===== src/rtl/buzzer_seq.sv =====
// Event-driven tone sequencer: plays short fixed tone/silence patterns on a
// one-hot buzzer select, arbitrating game events by priority.
module buzzer_seq #(
    parameter int unsigned TICK_DIV = 100000
) (
    input  logic       clk,
    input  logic       rst,
    input  logic [2:0] evt,
    input  logic       mute,
    output logic [3:0] buzzer_en,
    output logic       busy,
    output logic       done
);

    localparam int unsigned PW  = (TICK_DIV > 2) ? $clog2(TICK_DIV) : 1;
    localparam int unsigned MSW = 9;
    localparam int unsigned SW  = 2;
    localparam int unsigned TW  = 4;

    typedef enum logic [1:0] {
        S_IDLE = 2'd0,
        S_PLAY = 2'd1,
        S_DONE = 2'd2
    } state_t;

    // Pattern ROM: pattern index equals event priority (0 hit, 1 score, 2 game over).
    function automatic logic [TW-1:0] step_tone(input logic [1:0] p, input logic [SW-1:0] s);
        logic [TW-1:0] t;
        t = '0;
        case ({p, s})
            4'b00_00: t = 4'b1000;
            4'b01_00: t = 4'b1000;
            4'b01_01: t = 4'b0100;
            4'b01_10: t = 4'b0010;
            4'b10_00: t = 4'b0010;
            4'b10_01: t = 4'b0000;
            4'b10_10: t = 4'b0001;
            default:  t = 4'b0000;
        endcase
        return t;
    endfunction

    function automatic logic [MSW-1:0] step_ms(input logic [1:0] p, input logic [SW-1:0] s);
        logic [MSW-1:0] m;
        m = 9'd1;
        case ({p, s})
            4'b00_00: m = 9'd50;
            4'b01_00: m = 9'd60;
            4'b01_01: m = 9'd60;
            4'b01_10: m = 9'd120;
            4'b10_00: m = 9'd150;
            4'b10_01: m = 9'd50;
            4'b10_10: m = 9'd300;
            default:  m = 9'd1;
        endcase
        return m;
    endfunction

    function automatic logic [SW-1:0] last_step(input logic [1:0] p);
        logic [SW-1:0] l;
        case (p)
            2'd0:    l = 2'd0;
            2'd1:    l = 2'd2;
            2'd2:    l = 2'd2;
            default: l = 2'd0;
        endcase
        return l;
    endfunction

    state_t          state;
    logic [1:0]      pat;
    logic [SW-1:0]   step;
    logic [PW-1:0]   presc;
    logic [MSW-1:0]  ms_cnt;

    logic [1:0]      evt_pat;
    logic [TW-1:0]   cur_tone;
    logic [MSW-1:0]  cur_ms;
    logic [TW-1:0]   nxt_tone;
    logic [TW-1:0]   start_tone;
    logic            tick;
    logic            step_end;
    logic            last;
    logic            start;

    // Event decode, current step lookup and step-end detection.
    always_comb begin
        evt_pat    = 2'd0;
        start      = 1'b0;
        if (evt[2]) begin
            evt_pat = 2'd2;
        end else if (evt[1]) begin
            evt_pat = 2'd1;
        end
        cur_tone   = step_tone(pat, step);
        cur_ms     = step_ms(pat, step);
        nxt_tone   = step_tone(pat, SW'(step + 2'd1));
        start_tone = step_tone(evt_pat, 2'd0);
        tick       = (presc == PW'(TICK_DIV - 1));
        step_end   = tick && (ms_cnt == MSW'(cur_ms - 9'd1));
        last       = (step == last_step(pat));
        case (state)
            S_IDLE:  start = |evt;
            S_DONE:  start = |evt;
            S_PLAY:  start = (|evt) && (evt_pat >= pat);
            default: start = 1'b0;
        endcase
    end

    // Sequencer FSM with registered outputs; mute only gates the tone register input.
    always_ff @(posedge clk or negedge rst) begin
        if (!rst) begin
            state     <= S_IDLE;
            pat       <= 2'd0;
            step      <= '0;
            presc     <= '0;
            ms_cnt    <= '0;
            buzzer_en <= '0;
            busy      <= 1'b0;
            done      <= 1'b0;
        end else begin
            done <= 1'b0;
            if (start) begin
                state     <= S_PLAY;
                pat       <= evt_pat;
                step      <= '0;
                presc     <= '0;
                ms_cnt    <= '0;
                busy      <= 1'b1;
                buzzer_en <= mute ? 4'b0000 : start_tone;
            end else begin
                case (state)
                    S_IDLE: begin
                        busy      <= 1'b0;
                        buzzer_en <= '0;
                    end
                    S_PLAY: begin
                        if (step_end) begin
                            presc  <= '0;
                            ms_cnt <= '0;
                            if (last) begin
                                state     <= S_DONE;
                                step      <= '0;
                                busy      <= 1'b0;
                                done      <= 1'b1;
                                buzzer_en <= '0;
                            end else begin
                                step      <= SW'(step + 2'd1);
                                buzzer_en <= mute ? 4'b0000 : nxt_tone;
                            end
                        end else begin
                            presc     <= tick ? '0 : PW'(presc + 1'b1);
                            ms_cnt    <= tick ? MSW'(ms_cnt + 9'd1) : ms_cnt;
                            buzzer_en <= mute ? 4'b0000 : cur_tone;
                        end
                    end
                    S_DONE: begin
                        state     <= S_IDLE;
                        busy      <= 1'b0;
                        buzzer_en <= '0;
                    end
                    default: begin
                        state     <= S_IDLE;
                        busy      <= 1'b0;
                        buzzer_en <= '0;
                    end
                endcase
            end
        end
    end

endmodule


===== config.mk =====
export PLATFORM = ihp-sg13g2
export DESIGN_NAME = buzzer_seq
export DESIGN_NICKNAME = d
export VERILOG_FILES = /design/src/rtl/buzzer_seq.sv
export SDC_FILE = /design/constraint.sdc
export NUM_CORES = 1
export LEC_CHECK = 0
export BUFFER_PORTS_ARGS = -buffer_cell sg13g2_buf_2
export CORE_MARGIN = 20
export CORE_UTILIZATION = 45
export CTS_BUF_LIST = sg13g2_buf_4 sg13g2_buf_8
export DETAILED_ROUTE_END_ITERATION = 16
export HOLD_SLACK_MARGIN = 0.05
export PLACE_DENSITY = 0.65
export SYNTH_ARGS = -nofsm -noshare
export SYNTH_HDL_FRONTEND = slang
export SYNTH_SLANG_ARGS = --single-unit

===== constraint.sdc =====
create_clock -name clk -period 2.6 [get_ports clk]
set_clock_uncertainty 0.1 [all_clocks]
set_input_delay 0.52 -clock clk [delete_from_list [all_inputs] [get_ports clk]]
set_output_delay 0.52 -clock clk [all_outputs]
set_load 0.01 [all_outputs]

===== ihp-sg13g2_excerpts/config.mk =====
# Some lines of ihp-sg13g2/config.mk
# The design's config.mk overrides what is set with ?=.
export DONT_USE_CELLS += \
sg13g2_lgcp_1 \
sg13g2_sighold \
sg13g2_slgcp_1 \
sg13g2_dfrbp_2
export MIN_ROUTING_LAYER    ?= Metal2
export MAX_ROUTING_LAYER    ?= Metal5

===== ihp-sg13g2_excerpts/tech.lef =====
# Some lines of ihp-sg13g2/lef/sg13g2_tech.lef
LAYER Metal1
  TYPE ROUTING ;
  DIRECTION HORIZONTAL ;
  PITCH 0.42 ;
  WIDTH 0.16 ;
END Metal1
LAYER Metal2
  TYPE ROUTING ;
  DIRECTION VERTICAL ;
  PITCH 0.48 ;
  WIDTH 0.20 ;
END Metal2
LAYER Metal3
  TYPE ROUTING ;
  DIRECTION HORIZONTAL ;
  PITCH 0.42 ;
  WIDTH 0.20 ;
END Metal3
LAYER Metal4
  TYPE ROUTING ;
  DIRECTION VERTICAL ;
  PITCH 0.48 ;
  WIDTH 0.20 ;
END Metal4
LAYER Metal5
  TYPE ROUTING ;
  DIRECTION HORIZONTAL ;
  PITCH 0.42 ;
  WIDTH 0.20 ;
END Metal5
# Some lines of ihp-sg13g2/lef/sg13g2_stdcell.lef
SITE CoreSite
  CLASS CORE ;
  SIZE 0.48 BY 3.78 ;
END CoreSite

===== ihp-sg13g2_excerpts/setRC.tcl =====
# Some lines of ihp-sg13g2/setRC.tcl
# kohm/um and pF/um, for estimates until the routed wires are extracted.
set_layer_rc -layer Metal2 -resistance 2.53519E-03 -capacitance 1.69121E-04
set_layer_rc -layer Metal3 -resistance 1.54329E-03 -capacitance 1.82832E-04
set_layer_rc -layer Metal4 -resistance 6.31424E-04 -capacitance 1.66454E-04
set_layer_rc -layer Metal5 -resistance 6.84051E-04 -capacitance 8.57431E-05
set_wire_rc -signal -resistance 2.07259E-03 -capacitance 1.73072E-04
set_wire_rc -clock -resistance 2.48603E-03 -capacitance 1.44812E-04

===== ihp-sg13g2_excerpts/cells.lib =====
/* Excerpt of the cell library that the flow read, with its values unchanged. Cells: for some kinds
   of gate, the type with the most instances after synthesis (run 1). It also covers part of the
   worst setup path after layout (run 1). Delay tables are given for some arcs of that path, cut to
   the rows and columns near its slews and loads. Where several tables fit an arc's edges, the
   slowest sets its delay; tables that set no delay on this path are left out. Other cells,
   attributes and tables are omitted. */
/* ihp-sg13g2/lib/sg13g2_stdcell_typ_1p20V_25C.lib */
library (sg13g2_stdcell_typ_1p20V_25C) {
  delay_model : table_lookup;
  capacitive_load_unit (1,pf);
  leakage_power_unit : "1pW";
  time_unit : "1ns";
  voltage_unit : "1V";
  nom_temperature : 25;
  nom_voltage : 1.2;
  operating_conditions (sg13g2_stdcell_typ_1p20V_25C) {
    process : 1;
    temperature : 25;
    voltage : 1.2;
  }
  lu_table_template (TIMING_DELAY_7x7ds1) {
    variable_1 : input_net_transition;
    variable_2 : total_output_net_capacitance;
  }
  cell (sg13g2_a221oi_1) {
    area : 14.5152;
    pin (Y) {
      direction : "output";
      function : "!((A1*A2)+(B1*B2)+C1)";
      timing () {
        related_pin : "A2";
        timing_sense : negative_unate;
        timing_type : combinational;
        when : "(A1 * B1 * !B2 * !C1)";
        cell_rise (TIMING_DELAY_7x7ds1) {
          index_1 ("0.0186, 0.0966");
          index_2 ("0.001, 0.0234");
          values ( \
            "0.118621, 0.318279", \
            "0.148888, 0.349803" \
          );
        }
      }
    }
    pin (A1) {
      direction : "input";
      capacitance : 0.00296655;
    }
    pin (A2) {
      direction : "input";
      capacitance : 0.00300247;
    }
    pin (B1) {
      direction : "input";
      capacitance : 0.00292453;
    }
    pin (B2) {
      direction : "input";
      capacitance : 0.00302059;
    }
    pin (C1) {
      direction : "input";
      capacitance : 0.0028559;
    }
  }
  cell (sg13g2_buf_1) {
    area : 7.2576;
    pin (X) {
      direction : "output";
      function : "A";
      timing () {
        related_pin : "A";
        timing_sense : positive_unate;
        timing_type : combinational;
        cell_rise (TIMING_DELAY_7x7ds1) {
          index_1 ("0.0966, 0.174");
          index_2 ("0.0234, 0.039, 0.0648");
          values ( \
            "0.149228, 0.192875, 0.26469", \
            "0.170779, 0.214343, 0.286279" \
          );
        }
      }
    }
    pin (A) {
      direction : "input";
      capacitance : 0.00226339;
    }
  }
  cell (sg13g2_dfrbpq_1) {
    area : 48.9888;
    cell_leakage_power : 510.516;
    pin (Q) {
      direction : "output";
      function : "IQ";
      timing () {
        related_pin : "CLK";
        timing_sense : non_unate;
        timing_type : rising_edge;
        cell_rise (TIMING_DELAY_7x7ds1) {
          index_1 ("0.0186, 0.0966");
          index_2 ("0.0234, 0.039");
          values ( \
            "0.221556, 0.264872", \
            "0.259702, 0.303134" \
          );
        }
      }
    }
    pin (CLK) {
      direction : "input";
      capacitance : 0.00276968;
    }
    pin (D) {
      direction : "input";
      capacitance : 0.00141962;
    }
    pin (RESET_B) {
      direction : "input";
      capacitance : 0.00508666;
    }
    ff (IQ,IQN) {
      clear : "RESET_B'";
      clocked_on : "CLK";
      next_state : "D";
    }
  }
  cell (sg13g2_inv_1) {
    area : 5.4432;
    cell_leakage_power : 63.0032;
    pin (Y) {
      direction : "output";
      function : "!(A)";
    }
    pin (A) {
      direction : "input";
      capacitance : 0.00286745;
    }
  }
  cell (sg13g2_nand2_1) {
    area : 7.2576;
    cell_leakage_power : 81.2456;
    pin (Y) {
      direction : "output";
      function : "!(A*B)";
    }
    pin (A) {
      direction : "input";
      capacitance : 0.00288593;
    }
    pin (B) {
      direction : "input";
      capacitance : 0.00297812;
    }
  }
  cell (sg13g2_nand2b_2) {
    area : 14.5152;
    pin (Y) {
      direction : "output";
      function : "!(!A_N*B)";
      timing () {
        related_pin : "B";
        timing_sense : negative_unate;
        timing_type : combinational;
        cell_fall (TIMING_DELAY_7x7ds1) {
          index_1 ("0.0186, 0.0966, 0.174, 0.3294");
          index_2 ("0.001, 0.0468");
          values ( \
            "0.0274965, 0.129096", \
            "0.0485484, 0.170376", \
            "0.0602434, 0.206255", \
            "0.0761152, 0.262702" \
          );
        }
      }
    }
    pin (A_N) {
      direction : "input";
      capacitance : 0.00219968;
    }
    pin (B) {
      direction : "input";
      capacitance : 0.00561566;
    }
  }
  cell (sg13g2_nor2_1) {
    area : 7.2576;
    cell_leakage_power : 82.9235;
    pin (Y) {
      direction : "output";
      function : "!(A+B)";
    }
    pin (A) {
      direction : "input";
      capacitance : 0.00304068;
    }
    pin (B) {
      direction : "input";
      capacitance : 0.00291906;
    }
  }
  cell (sg13g2_nor3_1) {
    area : 9.072;
    pin (Y) {
      direction : "output";
      function : "!(A+B+C)";
      timing () {
        related_pin : "B";
        timing_sense : negative_unate;
        timing_type : combinational;
        cell_rise (TIMING_DELAY_7x7ds1) {
          index_1 ("0.0966, 0.174");
          index_2 ("0.001, 0.0234");
          values ( \
            "0.0964829, 0.298894", \
            "0.112423, 0.325133" \
          );
        }
      }
    }
    pin (A) {
      direction : "input";
      capacitance : 0.00301098;
    }
    pin (B) {
      direction : "input";
      capacitance : 0.00302226;
    }
    pin (C) {
      direction : "input";
      capacitance : 0.00289876;
    }
  }
  cell (sg13g2_o21ai_1) {
    area : 9.072;
    cell_leakage_power : 126.64;
    pin (Y) {
      direction : "output";
      function : "!((A1+A2)*B1)";
    }
    pin (A1) {
      direction : "input";
      capacitance : 0.00337155;
    }
    pin (A2) {
      direction : "input";
      capacitance : 0.0033406;
    }
    pin (B1) {
      direction : "input";
      capacitance : 0.00320963;
    }
  }
  cell (sg13g2_xnor2_1) {
    area : 14.5152;
    pin (Y) {
      direction : "output";
      function : "!(A^B)";
      timing () {
        related_pin : "B";
        timing_sense : positive_unate;
        timing_type : combinational;
        when : "A";
        cell_fall (TIMING_DELAY_7x7ds1) {
          index_1 ("0.3294, 0.6408");
          index_2 ("0.001, 0.0234");
          values ( \
            "0.154555, 0.252014", \
            "0.19492, 0.296388" \
          );
        }
      }
    }
    pin (A) {
      direction : "input";
      capacitance : 0.00562179;
    }
    pin (B) {
      direction : "input";
      capacitance : 0.00508831;
    }
  }
}

# ---- After elaboration in Yosys (flattened, before gate mapping)
# Cells that the tools add are included.
dict set report word_totals {
  reg_bits 38
  input_bits 6
  out_inout_bits 6
  wordCells 98
}
dict set report op_classes {
  addsub 4
  order_cmp 1
  eq_ne 23
  muxes 39
  reduce_logical 23
}
# cell count
set op_table {}
lappend op_table {{$mux W17} 4}
lappend op_table {{$pmux W9 S5} 1}
lappend op_table {{$mux W9} 4}
lappend op_table {{$pmux W4 S4} 2}
lappend op_table {{$mux W4} 7}
lappend op_table {{$eq A4 B3 Y1 const B} 6}
lappend op_table {{$eq A4 B4 Y1 const B} 5}
lappend op_table {{$mux W2} 9}
lappend op_table {{$reduce_or A2 Y1} 9}
lappend op_table {{$add A17 B1 Y17 const B} 1}
lappend op_table {{$eq A17 B17 Y1 const B} 1}
lappend op_table {{$add A9 B1 Y9 const B} 1}
lappend op_table {{$eq A9 B9 Y1} 1}
lappend op_table {{$mux W1} 9}
lappend op_table {{$sub A9 B1 Y9 const B} 1}
lappend op_table {{$logic_not A4 Y1} 2}
lappend op_table {{$pmux W4 S2} 1}
lappend op_table {{$eq A2 B1 Y1 const B} 3}
lappend op_table {{$eq A2 B2 Y1 const B} 3}
lappend op_table {{$ne A3 B3 Y1 const B} 2}
lappend op_table {{$reduce_and A2 Y1} 3}
lappend op_table {{$logic_not A2 Y1} 2}
lappend op_table {{$pmux W2 S2} 1}
lappend op_table {{$reduce_bool A2 Y1} 2}
lappend op_table {{other kinds (9)} 10}

# ---- Logic depth before layout (Yosys ltp)
# Gate-level depths: netlist (run 1).
dict set report depth {
  ltp_word 9
  ltp_mapped 10
  mapped_depth_nobuf 7
}

# ---- Worst setup path before layout (run 1)
# OpenSTA, ideal clock, no wires.
dict set report synth_path {
  path_type {in2reg}
  from {in evt[1]}
  to {reg buzzer_en[1]}
  setup_time_ns 0.119
  arrival_time_ns 1.347
  t_required_ns 2.381
  path_slack_ns 1.033
  stages 7
  path_buffers 1
  path_cell_list {or3_1 -> nand3_1 -> buf_2 -> nand2_1 -> or2_1 -> or4_1 -> nand3_1}
}
dict set report synth_between {
  elab_chain_cells 7
  word_cells_on_any_way 13
}
# item line
set synth_lines {}
lappend synth_lines {{from (decl)} 8} ;# input logic [2:0] evt,
lappend synth_lines {{$mux W1} 92} ;# end else if (evt[1]) begin
lappend synth_lines {{$mux W2} 90} ;# if (evt[2]) begin
lappend synth_lines {{$eq A2 B1 Y1 / $logic_not A2 Y1 (equally long branches)} 30} ;# case ({p, s})
lappend synth_lines {{$reduce_or A2 Y1 (no line)} n/a}
lappend synth_lines {{$pmux W4 S2} 30}
lappend synth_lines {{$mux W4} 130} ;# buzzer_en <= mute ? 4'b0000 : start_tone;
lappend synth_lines {{$mux W4 *} 123} ;# if (start) begin
lappend synth_lines {{to (signal assigned)} 130}
lappend synth_lines {{to (signal assigned)} 149} ;# buzzer_en <= mute ? 4'b0000 : nxt_tone;
lappend synth_lines {{to (signal assigned)} 154} ;# buzzer_en <= mute ? 4'b0000 : cur_tone;
lappend synth_lines {{to (decl)} 10} ;# output logic [3:0] buzzer_en,
# Every way passes the cells marked *; elsewhere a longest branch is shown, timed or not.
# A chain may end at the register's enable or synchronous reset.

# ---- Worst setup path in the final report (run 1)
dict set report layout_path {
  from {reg step[1]}
  to {reg buzzer_en[2]}
}
dict set report layout_between {
  elab_chain_cells 9
  word_cells_on_any_way 33
}
# item line
set layout_lines {}
lappend layout_lines {{from (decl)} 72} ;# logic [SW-1:0] step;
lappend layout_lines {{from (signal assigned)} 148} ;# step <= SW'(step + 2'd1);
lappend layout_lines {{$eq A4 B3 Y1 (tied with other cells)} {30, 46}}
lappend layout_lines {{$reduce_or A2 Y1 (no line) (tied with other cells)} n/a}
lappend layout_lines {{$pmux W9 S5 / $reduce_or A2 Y1 (equally long branches)} n/a}
lappend layout_lines {{$sub A9 B1 Y9 / $pmux W4 S4 (equally long branches)} {100, 30}}
lappend layout_lines {{$eq A9 B9 Y1 / $mux W4 (equally long branches)} {100, 149}}
lappend layout_lines {{$logic_and A1 B1 Y1 / $mux W4 (equally long branches)} {100, 141}}
lappend layout_lines {{$mux W4 *} 138} ;# if (step_end) begin
lappend layout_lines {{$mux W4 *} 132} ;# case (state)
lappend layout_lines {{$mux W4 *} 123}
# Marks and branches as above.

# ---- The excerpt's cells in the synthesized netlist (run 1)
# cell_type count total_area_um2
set synth_cell_usage {}
lappend synth_cell_usage {dfrbpq_1 38 1861.6}
lappend synth_cell_usage {nor2_1 33 239.5}
lappend synth_cell_usage {nand2_1 22 159.7}
lappend synth_cell_usage {o21ai_1 17 154.2}
lappend synth_cell_usage {inv_1 16 87.1}
lappend synth_cell_usage {nor3_1 15 136.1}
lappend synth_cell_usage {xnor2_1 9 130.6}
lappend synth_cell_usage {a221oi_1 7 101.6}
lappend synth_cell_usage {buf_1 7 50.8}
lappend synth_cell_usage {nand2b_2 3 43.5}
lappend synth_cell_usage {{other types (22)} 134 1476.8}
lappend synth_cell_usage {total 301 4441.5}

# ---- Cell delays on the worst setup path of the routed design (run 1)
# With extracted wires. A load is pins plus wire; the timer also models wire resistance, so a delay can differ from the table's value at that load.
dict set report layout_launch {
  path_type {reg2reg}
  launch_clock_arrival_ns 0.2220
}
# cell_type pins edges input_wire_delay_ns input_transition_ns fanout load_pF arc_delay_ns
set layout_arcs {}
lappend layout_arcs {dfrbpq_1 CLK->Q rise->rise 0.0000 0.0384 7 0.0337 0.2596}
lappend layout_arcs {buf_1 A->X rise->rise 0.0007 0.1421 8 0.0406 0.2094}
lappend layout_arcs {nand2b_2 B->Y rise->fall 0.0012 0.1709 7 0.0377 0.1756}
lappend layout_arcs {nor3_1 B->Y fall->rise 0.0003 0.1505 1 0.0042 0.1376}
lappend layout_arcs {o21ai_1 A2->Y rise->fall 0.0000 0.1059 1 0.0041 0.0790}
lappend layout_arcs {a221oi_1 A2->Y fall->rise 0.0000 0.0526 3 0.0139 0.2468}
lappend layout_arcs {nand4_1 B->Y rise->fall 0.0001 0.2325 8 0.0446 0.5019}
lappend layout_arcs {xnor2_1 B->Y fall->fall 0.0009 0.5075 1 0.0070 0.2045}
lappend layout_arcs {nor4_2 C->Y fall->rise 0.0000 0.1043 1 0.0024 0.1253}
dict set report layout_path_end {
  arrival_time_ns 2.1649
  t_required_ns 2.5915
  path_slack_ns 0.4266
}

==> results.txt, run 1 <==
- Post-synthesis cell count: 301
- Area fraction of the dominant cell type after synthesis: 41.9%
- The first global-routing pass estimated 12300 um of wire.
* End point of the critical path: buzzer_en[2]
* Post-synth top flop: dfrbpq_1
- The worst pin sits at a relative slew slack of 79.8%.
- The die covers 19400 um2.
- The core region is 9340 um2.
- DRC viols: 0
* Placer Congestion: 0.470
- Die width: 139 um
- Number of endpoints with negative hold slack in the final report: 0
- The initial antenna violation count came to 0.
- CP endpoint kind: register
- Top-level port count: 12
- Number of distinct library cell variants in the gate-level netlist after synthesis: 32
- When the netlist entered floorplanning its net count stood at 307.
* CTS tree: done
- In this run, placement finished with an instance count of 321.
* Post-synthesis share of cell area spent on xor and xnor gates: 5.56%
- Peak per-stage delay on the critical path: 0.50 ns
- Site Rows: 25
* Hold Slack: 0.203 ns
- Setup Crit Path Kind: reg2reg
- In this run the post-CTS setup repair buffer count came out at 0.
- CTS Buffer Depth: 2
* Destination of the worst register-to-register timing path: buzzer_en[2]
- Across the run, the number of max-cap violations was 0.
* Vertical die dimension: 139 um
* Leakage: 301 nW
* Crit path required time: 2.59 ns
* Number of gates resized after cts: 0
* Worst endpoint data arrival time: 2.16 ns
- GRT Total Usage: 5.50%
- Share of cells above drive strength 1: 7.83%
- Clock latency reported for the late side of the worst-skew pair: 0.23 ns
* Most common cell in the netlist: dfrbpq_1
- Walking the worst path, the cells encountered are buf_1, nand2b_2, nor3_1, o21ai_1, a221oi_1, nand4_1, xnor2_1, nor4_2.
- Total of buffers placed on input and output ports: 11
- The number of clock buffers added by TritonCTS is 9.
- Most area-hungry cell type in the Yosys netlist: dfrbpq_1
* Setup-failing EPs final: 0
- The worst setup path is launched from a register.
- Final Net Count: 338
- Layout Cells excl Fill: 332
* Count of antenna diodes in the layout: 0
* Mean Syn Cell Area: 14.8 um2
* Tcrit/Tclk final: 83.6%
- Final routed wirelength across all metal layers: 7660 um
- Ranked by instance count, the synthesized netlist is headed by dfrbpq_1 (38), nor2_1 (33), nand2_1 (22).
- Min Tclk post-route: 2.17 ns
* CP max FO: 8
- Number of register bits inferred by synthesis: 38
- At the pin with the least slew margin, the transition time is 0.508 ns.
- The worst register-to-register path has a setup slack of 0.43 ns.
- Master cell of the clock root buffer: buf_4
- Setup repair after global routing left no endpoint under its margin.
- Critical R2R Launch: step[1]
* Number of max-slew violations in the final report: 0
- The number of max-fanout violations in the final report is 0.
- Counting cells, the worst reg-to-reg path comes to 8.
- The initial utilization of the core area, before any placement, comes to 47.5%.
* Post-detailed-route via-to-cell ratio: 6.53
- Entering global routing, the biggest net connects 9 pins.
* Simple-gate share of the synthesized area: 34.5%
- Critical-path top delay cell: nand4_1
* Area Growth Syn to Fin: 5.27%
- Overflow after GRT: 0
- Cells taking the most area after synthesis: dfrbpq_1 (42%), nor2_1 (5.4%), nand3_1 (4.3%)
- Portion of the post-synthesis area used by sequential elements: 41.9%
- Buffers inserted to repair hold after CTS numbered 0.
- Filler cell count: 580
- IR Drop Worst-Case VDD: 3330 uV
* Share of synthesized area spent on multiplexers: 0.817%
* Combinational family with the most area after synthesis: simple AND/OR/NAND/NOR gates
- Setup Total Neg Slack: 0 ns
- The first detailed-routing pass ran for 4 iterations.
* Via count of the routed design: 2168
* Via count of the first global-routing pass: 2151
* Post-synthesis instance area: 4440 um2
- Routed WL per cell: 23.1 um
* Warnings, synthesis: 1
- Class of the most critical hold timing path: reg2reg
- For this design the ratio of total power to cell area is 380 nW/um2.
- Status: finished, final reports clean
- Clock-pin slew reported for the worst setup and hold paths after clock tree synthesis: 0.04 ns
- Number of well-tap cells placed: 0
- Count of clock tree sinks: 38
* Initial drt markers: 113
- The most critical setup path has its startpoint at step[1].
- Achievable clock frequency: 460 MHz
- Compound-gate portion of the synthesized area: 10.9%
- CTS built an H-tree with a depth of 3.
- Antenna-violating nets left: 0
- Post-detail-place hpwl: 5870 um
- At the end of the flow the core is filled with cells to 50.0%.
## routing by layer
layer	up-vias	routed length, um	global-route usage, %
Metal5	-	12	0
Metal4	2	164	0
Metal3	32	3470	8.66
Metal2	1004	4020	14.0
Metal1	1130	-	-
## through the flow
stage	setup WS [ns]	area, um2	power (mW)
floorplan	1.03	4440	1.39
global placement	0.517	4530	1.51
detailed placement	0.473	4530	1.52
CTS	0.455	4680	1.78
global route	0.289	4680	1.87
finish	0.427	4680	1.77
## worst min path at each step
stage               from    to  depth (start not counted)
detailed placement  busy  busy                          2
floorplan           busy  busy                          2
global placement    busy  busy                          2
finish              busy  busy                          2
CTS                 busy  busy                          2
global route        busy  busy                          2
## worst max-delay path, delay by kind of cell (launching register included)
kind / cells / cell delay (ns)
AND/OR/NAND/NOR: 4 / 0.95
AO/OA/AOI/OAI: 2 / 0.33
flip-flops: 1 / 0.26
buffers and inverters: 1 / 0.21
XOR/XNOR: 1 / 0.20
## state kept, by name (all words and copies together), names as in the netlist
signal     flops
presc         17
buzzer_en      4
ms_cnt         9
busy           1
step           2
pat            2
state          2
done           1
## logic make-up after synthesis
kind of cell	after synthesis
flops	38
mux	2
compound gates	46
xor+xnor	17
simple gates	165
buf+inv	33
## cells in the final DEF, fill, tap and decap left out, types with 4 or more instances in the layout
| cell | count |
|---|---|
| buf_1 | 26 |
| o21ai_1 | 17 |
| buf_4 | 9 |
| or2_1 | 10 |
| nand2_1 | 22 |
| xor2_1 | 8 |
| nand4_1 | 8 |
| nand3_1 | 21 |
| dfrbpq_1 | 38 |
| nor4_1 | 6 |
| nor2_1 | 33 |
| nor3_1 | 15 |
| a221oi_1 | 7 |
| and2_1 | 9 |
| or4_1 | 5 |
| nand2b_1 | 10 |
| xnor2_1 | 9 |
| inv_1 | 18 |
| nand3b_1 | 5 |
| nor2b_1 | 10 |
| a21o_1 | 4 |
| a22oi_1 | 4 |
| a21oi_1 | 13 |
| buf_2 | 11 |
## final cells by class
| type | instances | area [um2] | share of cell area, % |
|---|---|---|---|
| inverters | 16 | 87.1 | 1.86 |
| repair buffers | 37 | 288 | 6.17 |
| clock inverters | 2 | 10.9 | 0.233 |
| multi-input cells | 230 | 2300 | 49.1 |
| flip-flops and latches | 38 | 1860 | 39.8 |
| clock buffers | 9 | 131 | 2.79 |
## report_power, final
group	switching, mW	internal [mW]	total [mW]
logic	0.317	0.213	0.530
clock network	0.134	0.129	0.264
registers	0.0636	0.918	0.981
(Power assumes the default switching activity.)
==> run 2, diff against run 1 <==
- ABC_AREA: unset -> 1
- PLACE_DENSITY: 0.65 -> 0.67
- clock period: 2.6 -> 1.97 ns (I/O delays scaled with it)
==> results.txt, run 2 <==
- Status: finished, final reports clean
* TritonCTS Buffers: 9
* Std-Cell Core Area: 8710 um2
* Final Net Count: 347
* Number of gates resized after cts: 0
* Tcrit/Tclk final: 86.0%
- Dividing the detail-routed via count by the number of cells gives 5.85.
* Setup Total Neg Slack: 0 ns
- The mapped netlist covers 4200 um2.
* CP max FO: 7
- The root buffer cell chosen for the clock tree is buf_4.
* Leakage: 278 nW
- The floorplan step defined a die boundary enclosing 18700 um2.
* Cells along the critical path: inv_4, nor2_2, nand2_2, nand2_2, nor2_2, nor2_2, nand2_2, nor2b_2, nand2_2, nor2_2, nand2_2, buf_1, nand2_1, nand2_1, nand2_1, nand2_1
- In this run the worst hold path is classified as reg2reg.
- 0 antenna diodes ended up in the layout.
- Post-synth top cells: nand2_1 (54), nor2_1 (42), dfrbpq_1 (38)
- Count of clock tree sinks: 38
* Portion of the post-synthesis area used by sequential elements: 44.3%
- Cells with a size suffix above 1 make up 17.0% of the layout.
- Maximum number of pins on one net before global-route repair: 9
- By instance count, the cell type seen most on the critical path is nand2_2.
- The congestion estimate from routability-driven global placement came to 0.453.
* Post-CTS Repair Setup Buffers: 0
* Number of endpoints with negative hold slack in the final report: 0
- Most area-hungry cell type in the Yosys netlist: dfrbpq_1
- In this design, the stage delay of the slowest critical-path cell is 0.27 ns.
- Via count of the routed design: 1996
- Dividing the detail-routed wire length by the instance count gives 20.1 um.
- The first global-routing pass estimated 11500 um of wire.
- In this run the power density over the cells is 441 nW/um2.
* Post-Place Cells: 330
* CP endpoint kind: register
- Top-level port count: 12
* Initial drt markers: 102
- Number of max-slew violations in the final report: 0
- Reg with most FFs: presc
* Cells taking the most area after synthesis: dfrbpq_1 (44%), nand2_1 (9.3%), nor2_1 (7.3%)
- Number of flip-flops under the largest register name: 17
- GRT Total Usage: 5.46%
* Clock-pin slew reported for the worst setup and hold paths after clock tree synthesis: 0.04 ns
* Count of H-tree levels built during CTS: 3
- Utilization of the core after routing: 51.7%
- The die is 137 um wide.
* Min Tclk post-route: 1.69 ns
- After floorplanning, the core was divided into 24 placement rows.
- Worst endpoint data arrival time: 1.70 ns
* CTS tree: done
- After clock tree synthesis, the flow added hold-fix buffers numbering 0.
- Post-synthesis cell count: 310
- Commonest non-fill, non-tap cell in the layout: nand2_1
* Initial antenna violation count: 0
- CTS Buffer Depth: 2
- The critical path is of the reg2reg type.
- Layout Cells excl Fill: 341
- Initial standard-cell utilization of the core: 48.2%
- Transition time at the pin with the least slew margin: 0.237 ns
- After synthesis, the largest area contributor takes up 44.3% of total cell area.
- Area Growth Syn to Fin: 7.26%
* Overflow after GRT: 0
- At the worst endpoint, the required time is 1.98 ns.
- For this run, the number of Yosys warnings is 1.
- In this run the mean area of a mapped cell was 13.5 um2.
- Worst-case register-to-register setup slack: 0.28 ns
* Vertical die dimension: 137 um
- Max-cap violation count: 0
- After detailed routing, the number of remaining DRC violations is 0.
* Achievable clock frequency: 590 MHz
- Setup violations remaining at the end of the flow were counted as 0.
- Total power consumption of the routed design: 1.98 mW
- The first detailed-routing pass ran for 4 iterations.
- IR analysis of the VDD net gives a maximum drop of 10000 uV.
- Type of element launching the critical path: register
* Post-detail-place hpwl: 5400 um
- The via count of the first global-routing pass was 2003.
* Clock latency reported for the late side of the worst-skew pair: 0.22 ns
- Total of buffers placed on input and output ports: 11
* Top library cells by usage in the layout, fill and taps aside: nand2_1 (54), nor2_1 (42), dfrbpq_1 (38)
- Most common cell in the netlist: nand2_1
* Unrepaired setup endpoints after global routing: false
* Critical-path top delay cell: dfrbpq_1
* Number of well-tap cells placed: 0
- The count of nets left with antenna violations once routing finished came out at 0.
- Net count after synthesis: 316
* Post-synth top flop: dfrbpq_1
- Relative max-transition margin: 90.5%
* Regs by FF count: presc: 17 flops, ms_cnt: 9 flops, buzzer_en: 4 flops
- Pins over their fanout limit: 0
- The number of different library cells used by synthesis comes to 28.
* Number of register bits inferred by synthesis: 38
* Filler cell count: 517
- Final routed wirelength across all metal layers: 6860 um
run 2: changes by cell type in the layout (fill, tap and decap cells not counted), sizes merged, moves of 4 or more:
| cell | change |
|---|---|
| nand2 | +45 |
| inv | +22 |
| nor2 | +21 |
| buf | -14 |
| or2 | -10 |
| o21ai | -9 |
| xor2 | -8 |
| a221oi | -6 |
| and2 | -6 |
| nand2b | -6 |
| nand4 | -6 |
| nand3 | +5 |
| or4 | -5 |
| nor4 | -4 |
run 2: final timing paths:
kind                       cells after the start            to      from
setup / recovery                              16  buzzer_en[3]    pat[1]
max in group asynchronous                      2      presc[5]       rst
min in group asynchronous                      1      presc[6]       rst
hold reg to reg                                2      presc[1]  presc[1]
hold / removal                                 2      presc[1]  presc[1]
setup reg to reg                              16  buzzer_en[3]    pat[1]
run 2: cell type report:
type,instances,area (um2),area share (%)
clock buffers,9,131,2.90
clock inverters,2,10.9,0.242
inverters,38,223,4.96
multi-input cells,231,2090,46.4
flip-flops and latches,38,1860,41.3
repair buffers,23,187,4.15
run 2: power by group:
part	switching [mW]	total (mW)	internal [mW]
Combinational	0.299	0.475	0.176
Sequential	0.0407	1.17	1.13
Clock	0.173	0.343	0.170
run 2: critical path: cells and delay by family, from the launching register on:
family,cells,cell delay [ns]
buffers and inverters,2,0.16
flip-flops,1,0.27
AND/OR/NAND/NOR,14,1.05
run 2: kinds of logic (layout without fill, tap and decap cells):
kind of cell / Yosys count / in the layout / synth area share [%]
compound gates: 28 / 28 / 6.44
xor+xnor: 8 / 8 / 2.77
buf+inv: 41 / 72 / 5.88
flops: 38 / 38 / 44.3
simple gates: 195 / 195 / 40.6
run 2: metal layers:
metal | up-vias | wire, um | part of all wire (%) | track usage [%]
Metal5 | - | 0 | 0 | 0
Metal4 | 0 | 158 | 2.3 | 0
Metal3 | 39 | 3050 | 44 | 8.61
Metal2 | 876 | 3650 | 53 | 13.8
Metal1 | 1081 | - | - | -
run 2: stage by stage:
stage	cell area, um2	worst slack, ns	hold WS (ns)
final	4500	0.275	0.198
after detailed placement	4360	0.153	0.191
after floorplan	4200	0.463	0.170
after CTS	4500	0.270	0.204
after global routing	4500	0.111	0.219
after global placement	4360	0.231	0.185
==> run 3, diff against run 2 <==
- ABC_AREA: 1 -> unset
==> results.txt, run 3 (synthesis gave the netlist of run 1 again) <==
- Count of H-tree levels built during CTS: 3
* GRT Total Usage: 5.65%
* Cell family with the largest share of critical-path delay: simple AND/OR/NAND/NOR gates
- The flow inserted 0 tap cells.
* Count of clock tree sinks: 38
* Global-route wire length before repair: 12700 um
- The routed layout has 2197 vias.
* Buffer and inverter count on the worst path: 3
- Clock-pin slew reported for the worst setup and hold paths after clock tree synthesis: 0.04 ns
- For this design the static power due to leakage is 302 nW.
* Clock latency reported for the late side of the worst-skew pair: 0.23 ns
- Final routed wirelength across all metal layers: 7720 um
* Initial antenna violation count: 0
- Antenna-violating nets left: 0
- The worst setup path is launched from a register.
- Compared with the post-synthesis result, the final layout area differs by 6.17%.
- Dividing the detail-routed wire length by the instance count gives 23.0 um.
* Master cell of the clock root buffer: buf_4
- In the final layout, the registers with the most flip-flops are presc: 17 flops, ms_cnt: 9 flops, buzzer_en: 4 flops.
- For this run, design rule violations remaining after detail routing come to 0.
* Critical R2R Launch: pat[0]
- Vertical die dimension: 139 um
* Commonest non-fill, non-tap cell in the layout: dfrbpq_1
- CP endpoint kind: register
- Placer Congestion: 0.475
* Filler cell count: 574
- The completed layout was analyzed and its total power is 2.36 mW.
- Setup repair after global routing left no endpoint under its margin.
- Number of endpoints with negative hold slack in the final report: 0
* CTS tree: done
* Peak per-stage delay on the critical path: 0.26 ns
- Sequential cell area: 1860 um2
* CP Launch Point: pat[0]
- Setup Total Neg Slack: 0 ns
- Most common cell on crit path: buf_2
- Achievable clock frequency: 532 MHz
* Via count of the first global-routing pass: 2170
* Final Net Count: 342
- During placement, the flow inserted port buffers numbering 11.
* First-pass iteration count of the detailed router: 5
- The number of clock buffers added by TritonCTS is 9.
- Critical-path top delay cell: dfrbpq_1
* Min Tclk post-route: 1.88 ns
- Dividing the detail-routed via count by the number of cells gives 6.54.
- In the final layout, the share of cells above drive strength 1 is 9.52%.
- Sum of Metal3 wire segment lengths after detailed routing: 3520 um
- After clock tree synthesis, the flow added hold-fix buffers numbering 0.
* IR Drop Worst-Case VDD: 3680 uV
* Reg2reg path depth: 9
* Destination of the worst register-to-register timing path: step[0]
* Cells along the critical path: buf_2, and2_1, a221oi_1, a221oi_1, buf_2, nand4_1, buf_2, or4_1, o21ai_1
- Counting flops per register, the top entry is presc.
* Worst Hold Path Cells: 2
* Non-Filler Cell Area, Final: 4720 um2
- Crit path required time: 1.97 ns
* Area of the die: 19400 um2
* Top library cells by usage in the layout, fill and taps aside: dfrbpq_1 (38), nor2_1 (33), buf_1 (24)
- Power density over cell area: 501 nW/um2
- The critical path in this run is classified as reg2reg.
- The path class of the tightest hold or removal check is reg2reg.
* Die width: 139 um
- At the worst endpoint, the arrival time is 1.88 ns.
- The final critical path takes up 95.5% of the cycle.
- Number of flip-flops under the largest register name: 17
- 0 antenna diodes ended up in the layout.
- Headroom to the max-slew limit came out at 90.8%.
* Worst-case register-to-register setup slack: 0.09 ns
- Top-level port count: 12
* Transition time at the pin with the least slew margin: 0.231 ns
- Detailed-routed wire length on Metal4: 260 um
- Sum of routed wire segments on Metal2: 3910 um
- Overflow after GRT: 0
- CTS Buffer Depth: 2
* Initial standard-cell utilization of the core: 47.5%
* Critical path depth in cells: 9
- Number of max-slew violations in the final report: 0
- Pins over their fanout limit: 0
- In this run the standard cell core region covers 9340 um2.
* Area occupied by multi-input gates: 2300 um2
* Status: finished, final reports clean
- In this run the worst path has a maximum fanout of 8.
- Site Rows: 25
- Maximum number of pins on one net before global-route repair: 9
* Post-detail-place hpwl: 5890 um
- The placed instances occupy a cell area of 4540 um2.
- In this run, the number of DRC markers left after iteration 0 of detailed routing was 120.
* Max-cap violation count: 0
- End point of the critical path: step[0]
* Setup-failing EPs final: 0
run 3: area by class of cell:
| cell class | count | area share (%) |
|---|---|---|
| clock buffer | 9 | 2.77 |
| clock inverter | 2 | 0.231 |
| inverter | 16 | 1.85 |
| multi-input combinational | 230 | 48.7 |
| sequential | 38 | 39.5 |
| timing repair buffer | 41 | 6.96 |
run 3: worst min path at each step:
stage | end | from
2_1_floorplan | busy | busy
3_3_place_gp | busy | busy
3_5_place_dp | busy | busy
4_1_cts | busy | busy
5_1_grt | busy | busy
6_report | busy | busy
run 3: worst reg2reg max path, stage delays in order (launching register included):
cell,delay [ns]
dfrbpq_1,0.26
buf_2,0.16
and2_1,0.16
a221oi_1,0.11
a221oi_1,0.18
buf_2,0.13
nand4_1,0.22
buf_2,0.18
or4_1,0.21
o21ai_1,0.04
run 3: power by group:
group / switching [mW] / internal (mW) / total, mW
Combinational: 0.417 / 0.289 / 0.706
Clock: 0.178 / 0.170 / 0.349
Sequential: 0.0954 / 1.21 / 1.31
run 3: timing repair:
action                     in CTS  in global routing
setup endpoints to repair       0                 10
setup buffers                   0                  4
gates resized for setup         0                  1
run 3: through the flow:
step	hold WS, ns	utilization [%]	setup WS, ns	cells
2_1_floorplan	0.202	-	0.515	301
3_3_place_gp	0.193	48.6	0.165	321
3_5_place_dp	0.193	48.6	0.118	321
4_1_cts	0.205	50.1	0.0974	332
5_1_grt	0.233	50.5	0.00336	336
6_report	0.207	50.5	0.0888	336
run 3: per-layer routing:
metal | global-route usage (%) | part of all wire (%) | vias up
Metal1 | - | - | 1144
Metal2 | 14.1 | 51 | 1002
Metal3 | 9.09 | 46 | 49
Metal4 | 0 | 3.4 | 2
Metal5 | 0 | 0.27 | -
